**config.mk**
```make
export PLATFORM = ihp-sg13g2
export DESIGN_NAME = cacheline_adaptor_flat
export DESIGN_NICKNAME = d
export VERILOG_FILES = /design/src/rtl/cacheline_adaptor_if.sv /design/src/rtl/cacheline_adaptor.sv /design/src/flat_wrapper.sv
export SDC_FILE = /design/constraint.sdc
export NUM_CORES = 2
export LEC_CHECK = 0
export BUFFER_PORTS_ARGS = -buffer_cell sg13g2_buf_2
export CAP_MARGIN = 30
export CORE_ASPECT_RATIO = 2
export CORE_MARGIN = 17
export CORE_UTILIZATION = 33
export DETAILED_ROUTE_END_ITERATION = 12
export GPL_TIMING_DRIVEN = 0
export PLACE_DENSITY = 0.53
export SETUP_SLACK_MARGIN = 0.2
export SLEW_MARGIN = 40
export SYNTH_ARGS = -nofsm -noshare
export SYNTH_HDL_FRONTEND = slang
export SYNTH_SLANG_ARGS = --single-unit
export TNS_END_PERCENT = 1
```
**constraint.sdc**
```tcl
create_clock -name clk -period 2.4 [get_ports clk]
set_input_delay 0.12 -clock clk [delete_from_list [all_inputs] [get_ports clk]]
set_output_delay 0.12 -clock clk [all_outputs]
set_load 0.05 [all_outputs]
```
**src/rtl/cacheline_adaptor_if.sv**
```systemverilog
// Line-request side (cache/arbiter) and burst side (physical memory) of the
// cacheline adaptor, bundled so the adaptor and its environment share one port.
interface cacheline_adaptor_if;
    logic [31:0]  pmem_address;
    logic         pmem_read;
    logic         pmem_write;
    logic [255:0] pmem_wdata;
    logic [255:0] pmem_rdata;
    logic         pmem_resp;

    logic [31:0]  burst_address;
    logic         burst_read;
    logic         burst_write;
    logic [63:0]  burst_wdata;
    logic [63:0]  burst_rdata;
    logic         burst_resp;

    // slave: the adaptor itself; master: the cache plus memory model around it
    modport slave (
        input  pmem_address, pmem_read, pmem_write, pmem_wdata, burst_rdata, burst_resp,
        output pmem_rdata, pmem_resp, burst_address, burst_read, burst_write, burst_wdata
    );
    modport master (
        output pmem_address, pmem_read, pmem_write, pmem_wdata, burst_rdata, burst_resp,
        input  pmem_rdata, pmem_resp, burst_address, burst_read, burst_write, burst_wdata
    );
endinterface

```
**src/rtl/cacheline_adaptor.sv**
```systemverilog
// Turns one 256-bit line read/write into a 4-beat 64-bit memory burst,
// one transaction in flight, with a single-cycle completion pulse.
module cacheline_adaptor #(
    parameter int s_offset  = 5,
    parameter int s_beat    = 64,
    parameter int num_beats = 4
) (
    input  logic          clk,
    input  logic          rst,
    cacheline_adaptor_if.slave bus
);
    localparam int s_line = 8 * (2 ** s_offset);
    localparam int CNT_W  = $clog2(num_beats);
    localparam int BIT_W  = $clog2(s_line);

    localparam logic [1:0] IDLE     = 2'd0;
    localparam logic [1:0] RD_BURST = 2'd1;
    localparam logic [1:0] WR_BURST = 2'd2;
    localparam logic [1:0] DONE     = 2'd3;

    logic [1:0]        state;
    logic [CNT_W-1:0]  cnt;
    logic [31:0]       addr;
    logic [s_line-1:0] line;
    logic [s_line-1:0] wline;
    logic [s_line-1:0] rdata;
    logic [BIT_W-1:0]  beat_lsb;
    logic              last_beat;
    logic              unused_offset;

    assign beat_lsb      = BIT_W'(cnt) << $clog2(s_beat);
    assign last_beat     = (cnt == CNT_W'(num_beats - 1));
    assign unused_offset = ^bus.pmem_address[s_offset-1:0];

    always_ff @(posedge clk) begin
        if (rst) begin
            state <= IDLE;
            cnt   <= '0;
            addr  <= '0;
            line  <= '0;
            wline <= '0;
            rdata <= '0;
        end else begin
            case (state)
                IDLE: begin
                    // read wins if both are raised; the write data is not taken
                    if (bus.pmem_read) begin
                        addr  <= {bus.pmem_address[31:s_offset], {s_offset{1'b0}}};
                        cnt   <= '0;
                        state <= RD_BURST;
                    end else if (bus.pmem_write) begin
                        addr  <= {bus.pmem_address[31:s_offset], {s_offset{1'b0}}};
                        wline <= bus.pmem_wdata;
                        cnt   <= '0;
                        state <= WR_BURST;
                    end
                end
                RD_BURST: if (bus.burst_resp) begin
                    line[beat_lsb +: s_beat] <= bus.burst_rdata;
                    cnt <= cnt + 1'b1;
                    if (last_beat) begin
                        // final beat lands in the top word; publish the whole line now
                        rdata <= {bus.burst_rdata, line[s_line-s_beat-1:0]};
                        state <= DONE;
                    end
                end
                WR_BURST: if (bus.burst_resp) begin
                    cnt <= cnt + 1'b1;
                    if (last_beat) state <= DONE;
                end
                default: state <= IDLE;
            endcase
        end
    end

    assign bus.burst_address = addr;
    assign bus.burst_read    = (state == RD_BURST);
    assign bus.burst_write   = (state == WR_BURST);
    assign bus.burst_wdata   = (state == WR_BURST) ? wline[beat_lsb +: s_beat] : '0;
    assign bus.pmem_resp     = (state == DONE);
    assign bus.pmem_rdata    = rdata;
endmodule
```
**src/flat_wrapper.sv**
```systemverilog
// flat-port wrapper written by rule: the top's interface ports become plain ports
module cacheline_adaptor_flat 
#(
    parameter int s_offset  = 5,
    parameter int s_beat    = 64,
    parameter int num_beats = 4
)
  (clk, rst, bus_pmem_address, bus_pmem_read, bus_pmem_write, bus_pmem_wdata, bus_burst_rdata, bus_burst_resp, bus_pmem_rdata, bus_pmem_resp, bus_burst_address, bus_burst_read, bus_burst_write, bus_burst_wdata);
  cacheline_adaptor_if bus_i ();
  input  logic clk;
  input  logic rst;
  input wire logic [$bits(bus_i.pmem_address)-1:0] bus_pmem_address;
  input wire logic [$bits(bus_i.pmem_read)-1:0] bus_pmem_read;
  input wire logic [$bits(bus_i.pmem_write)-1:0] bus_pmem_write;
  input wire logic [$bits(bus_i.pmem_wdata)-1:0] bus_pmem_wdata;
  input wire logic [$bits(bus_i.burst_rdata)-1:0] bus_burst_rdata;
  input wire logic [$bits(bus_i.burst_resp)-1:0] bus_burst_resp;
  output wire logic [$bits(bus_i.pmem_rdata)-1:0] bus_pmem_rdata;
  output wire logic [$bits(bus_i.pmem_resp)-1:0] bus_pmem_resp;
  output wire logic [$bits(bus_i.burst_address)-1:0] bus_burst_address;
  output wire logic [$bits(bus_i.burst_read)-1:0] bus_burst_read;
  output wire logic [$bits(bus_i.burst_write)-1:0] bus_burst_write;
  output wire logic [$bits(bus_i.burst_wdata)-1:0] bus_burst_wdata;
  assign bus_i.pmem_address = bus_pmem_address;
  assign bus_i.pmem_read = bus_pmem_read;
  assign bus_i.pmem_write = bus_pmem_write;
  assign bus_i.pmem_wdata = bus_pmem_wdata;
  assign bus_i.burst_rdata = bus_burst_rdata;
  assign bus_i.burst_resp = bus_burst_resp;
  assign bus_pmem_rdata = bus_i.pmem_rdata;
  assign bus_pmem_resp = bus_i.pmem_resp;
  assign bus_burst_address = bus_i.burst_address;
  assign bus_burst_read = bus_i.burst_read;
  assign bus_burst_write = bus_i.burst_write;
  assign bus_burst_wdata = bus_i.burst_wdata;
  cacheline_adaptor #(.s_offset(s_offset), .s_beat(s_beat), .num_beats(num_beats)) u_core (.clk(clk), .rst(rst), .bus(bus_i));
endmodule
```
# [Word-level counts from Yosys, hierarchy flattened]
# Cells that the tools add are included.
[word_totals] register_bits=804 inputBits=357
[classes] n_mux=13 n_eq_ne=7 add_sub_neg=2 n_bitwise=1 shifts=3 n_reduce_logical=10
[ops] op="256-bit bitwise mux" n=1
[ops] op="64-bit by 10-bit variable shift with 256-bit output (first input constant)" n=1
[ops] op="256-bit by 9-bit variable part select with 64-bit output" n=1
[ops] op="64-bit by 10-bit variable part select with 256-bit output" n=1
[ops] op="32-bit 2-to-1 mux" n=2
[ops] op="64-bit 2-to-1 mux" n=1
[ops] op="2-bit 2-to-1 mux" n=7
[ops] op="3-bit AND reduction" n=4
[ops] op="8-bit negator with 10-bit output" n=1
[ops] op="2-bit case mux with 2 select lines" n=2
[ops] op="2-bit equality test (second input constant)" n=3
[ops] op="2-bit by 1-bit inequality test with 1-bit output (second input constant)" n=2
[ops] op="2-bit AND reduction" n=2
[ops] op="2-bit nonzero test" n=2
[ops] op="3-bit inequality test (second input constant)" n=1
[ops] op="2-bit by 1-bit adder with 2-bit output (second input constant)" n=1
[ops] op="2-bit by 1-bit equality test with 1-bit output (second input constant)" n=1
[ops] op="2-bit logical NOT" n=1
[ops] op="2-bit OR reduction" n=1
[ops] op="1-bit inverter" n=1

# [Longest topological paths before layout]
[depth] depth_word=4 depth_mapped=8 mapped_depth_nobuf=3

# [Least setup slack after synthesis]
# No wires, ideal clock.
[synth_timing] path_type="register -> output" from="register u_core.cnt[0]" to="output bus_burst_wdata[35]" arrival_time_ns=0.998 path_buffers=3 stages_incl_launch_ff=6 required_ns=2.280 path_slack_ns=1.282 cell_sequence="dfrbpq_1 > buf_8 > buf_4 > buf_4 > mux4_1 > and2_1"
[synth_between] elab_chain_len=2
[synth_lines] item="start: declaration" line="cacheline_adaptor.sv:22" source="logic [CNT_W-1:0] cnt;"
[synth_lines] item="start signal: assignment" line="cacheline_adaptor.sv:60" source="cnt <= cnt + 1'b1;"
[synth_lines] item="start signal: assignment" line="cacheline_adaptor.sv:68" source="cnt <= cnt + 1'b1;"
[synth_lines] item="256-bit by 9-bit variable part select with 64-bit output" line="cacheline_adaptor.sv:79" source="assign bus.burst_wdata = (state == WR_BURST) ? wline[beat_lsb +: s_beat] : '0;"
[synth_lines] item="64-bit 2-to-1 mux" line="cacheline_adaptor.sv:79"
[synth_lines] item="end: declaration" line="flat_wrapper.sv:23" source="output wire logic [$bits(bus_i.burst_wdata)-1:0] bus_burst_wdata;"
# No other way between the ends.

# [Final worst setup path]
[layout_timing] from="register u_core.cnt[0]" to="output bus_burst_wdata[59]"
# The elaborated chain is that of the path after synthesis.

==> run metrics <==
Slew Limit Fails=0; layout cell share with drive strength beyond 1=20.3%; Hold Crit Class=in -> reg; Residual DRC=0; max-fanout violation count=1; largest stage delay on the critical path=about 0.31 ns; Filler cells=around 11000; worst skew pair latency=about 0.37 ns; Synth Register Bits=735; H-tree levels=4; CTS root buffer=buf_16; Final setup violation count=0; commonest non-fill, non-tap cell in the layout=buf_2; total global-route track usage=about an eighth; worst-path cell chain=buf_8 -> buf_4 -> buf_2 -> buf_4 -> buf_4 -> mux4_1 -> and2_1 -> buf_2; Sink Count=around 740; Max Clock Skew=~0.022 ns; Synth cell types=27; Crit. End Element=output pin; Final GP Congestion=0.609; most frequent cells in the layout=815 x buf_2, 735 x dfrbpq_1, 735 x tiehi; Crit-path slowest cell=mux4_1; crit path max fanout=8; leakage power=7190 nW; Final ANT Viol Nets=0; PwrDens=between 300 and 400 nW/µm²; Die H=between 600 and 700 µm; Peak supply drop=approximately 5300 µV; TritonCTS clock tree=built; post-synthesis instance total=around 3000; Max clock buf depth=3; relative slew slack=about three quarters; Final Util=a little under half; Top delay family on crit path=buffers and inverters; WL per Instance=41.3 µm; DP HPWL=about 170000 µm; CP arrival=slightly below 2 ns; WHS=a little over 0.08 ns; via count=29900; cts bufs inserted=about 110; I/O pins=just over 700; Synth warnings=1; Final period util=a little under nine tenths; type of origin of the critical path=flop; die area=227000 µm²; Final Hold Fails=0; Worst-Margin Slew=0.607 ns; sequential-to-total area share from yosys stat=between 50 and 60%; WL final=~210000 µm; Clock transition at path regs=~0.030 ns; Tap Cells=0; RSZ-0062 raised after global routing=true; failing checks=max-fanout violations; Syn Std Cell Area=approximately 64000 µm²; GR Overflow Total=0; pin count of the biggest net entering global routing=17; Initial Util=between 30% and 40%; syn_area_per_cell=roughly 21 µm²; 1st-pass router iterations=5; num rows=between 150 and 200; I/O Buffers=697; cell mode on critical path=buf_4; status=complete, but fails checks; Max Cap Violations=0; Power Total=about 30 mW; DRT iter0 DRCs=approximately 2200; CP Class=reg -> out; DIE WIDTH=about 350 µm; Place WS=-0.0398 ns; antenna violations before repair=11; CP bufs+invs=6; setup ws final=0.339 ns; vias in the first global route=approximately 30000; area grow syn2layout=37.1%; fmax=slightly below 500 MHz; Vias/cell=just under 6; Final Critical Period=2.06 ns; first-pass GRT wire length=~280000 µm; Req. time, crit path=~2.3 ns; NumNets Final=approximately 5500; Core Region=193000 µm²
==> worst register-to-register path: stages, from the launching register on <==
cell and delay, ns:
dfrbpq_1 0.18, buf_8 0.08, buf_1 0.18, nor2_1 0.10, buf_2 0.11, buf_4 0.14
buf_1 0.43, buf_2 0.21, buf_1 0.16, nand3_1 0.23, a21oi_1 0.12
==> path summary, 6_finish.rpt <==
| path | depth (start not counted) | slack [ns] | from | endpoint |
|---|---|---|---|---|
| setup / recovery | 8 | 0.34 | u_core.cnt[0]$_SDFFE_PP0P_ | bus_burst_wdata[59] |
| setup reg to reg | 10 | 0.35 | u_core.state[0]$_SDFFE_PP0P_ | u_core.wline[63]$_SDFFE_PP0P_ |
| hold reg to reg | 2 | 0.30 | u_core.bus.burst_address[24]$_SDFFE_PP0P_ | u_core.bus.burst_address[24]$_SDFFE_PP0P_ |
| hold / removal | 3 | 0.08 | bus_burst_rdata[61] | u_core.line[189]$_SDFFE_PP0P_ |
==> state kept, by name (all words and copies together), names as in the netlist <==
signal	cells
u_core.bus.pmem_rdata	256
u_core.wline	256
u_core.line	192
u_core.bus.burst_address	27
u_core.cnt	2
u_core.state	2
==> final cells by class <==
cell class | count | area (µm²) | area share [%]
Antenna cell | 1 | 5.44 | 0.00620
Buffer | 304 | 4170 | 4.75
Clock buffer | 113 | 5130 | 5.84
Clock inverter | 1 | 5.44 | 0.00620
Inverter | 2 | 10.9 | 0.0124
Multi-Input combinational cell | 1971 | 23800 | 27.2
Sequential cell | 735 | 36000 | 41.0
Tie cell | 740 | 5370 | 6.12
Timing Repair Buffer | 1272 | 13200 | 15.1
==> routing by layer <==
layer	up-vias	GRT usage, %	routed length (µm)
Metal5	-	0	79
Metal4	12	1.09	11700
Metal3	965	16.4	82000
Metal2	14200	31.2	118000
Metal1	14700	-	-
==> per-stage QoR <==
step / TNS (ns) / area, µm² / std cells
4_1_cts: 0 / 87700 / 5133
6_report: 0 / 87800 / 5139
2_1_floorplan: 0 / 69400 / 3752
3_5_place_dp: -0.280 / 77700 / 4724
5_1_grt: 0 / 87800 / 5138
3_3_place_gp: 0 / 75700 / 4449
==> Yosys cell counts <==
cell	count	area, µm²
nand3_1	286	2590
nand2b_1	4	36.3
nor2_1	5	36.3
or2_1	4	36.3
buf_1	90	653
a221oi_1	1	14.5
tiehi	1	7.26
a21o_1	1	12.7
mux4_1	64	2440
and2_1	65	590
nor3_1	1	9.07
buf_4	52	755
mux2_1	449	8150
buf_16	22	998
o21ai_1	284	2580
buf_2	106	962
inv_1	2	10.9
buf_8	34	802
nor3_2	1	16.3
nor2_2	2	21.8
nand4_1	1	10.9
xor2_1	1	14.5
nor2b_1	515	4670
dfrbpq_1	735	36000
a21oi_1	286	2590
tielo	1	7.26
nand3b_1	1	12.7
==> cell families after synthesis <==
| kind of cell | after synthesis | synth area share (%) |
|---|---|---|
| buffers and inverters | 306 | 6.53 |
| XOR/XNOR | 1 | 0.0227 |
| multiplexers | 513 | 16.5 |
| AND/OR/NAND/NOR | 885 | 12.5 |
| flip-flops | 735 | 56.2 |
| AO/OA/AOI/OAI | 572 | 8.12 |
| other | 2 | 0.0227 |
==> where the power goes <==
group | internal (mW) | total [mW] | switching [mW]
registers | 16.9 | 17.0 | 0.0993
logic | 0.968 | 2.31 | 1.34
clock network | 6.84 | 10.7 | 3.87
==> timing repair <==
item,CTS,global route
endpoints found under the hold margin,308,4
endpoints found under the setup margin,112,34
hold buffers,295,2
setup buffers,0,0
gates resized for setup,16,1
Note: power is estimated with default switching activity, not from simulation.
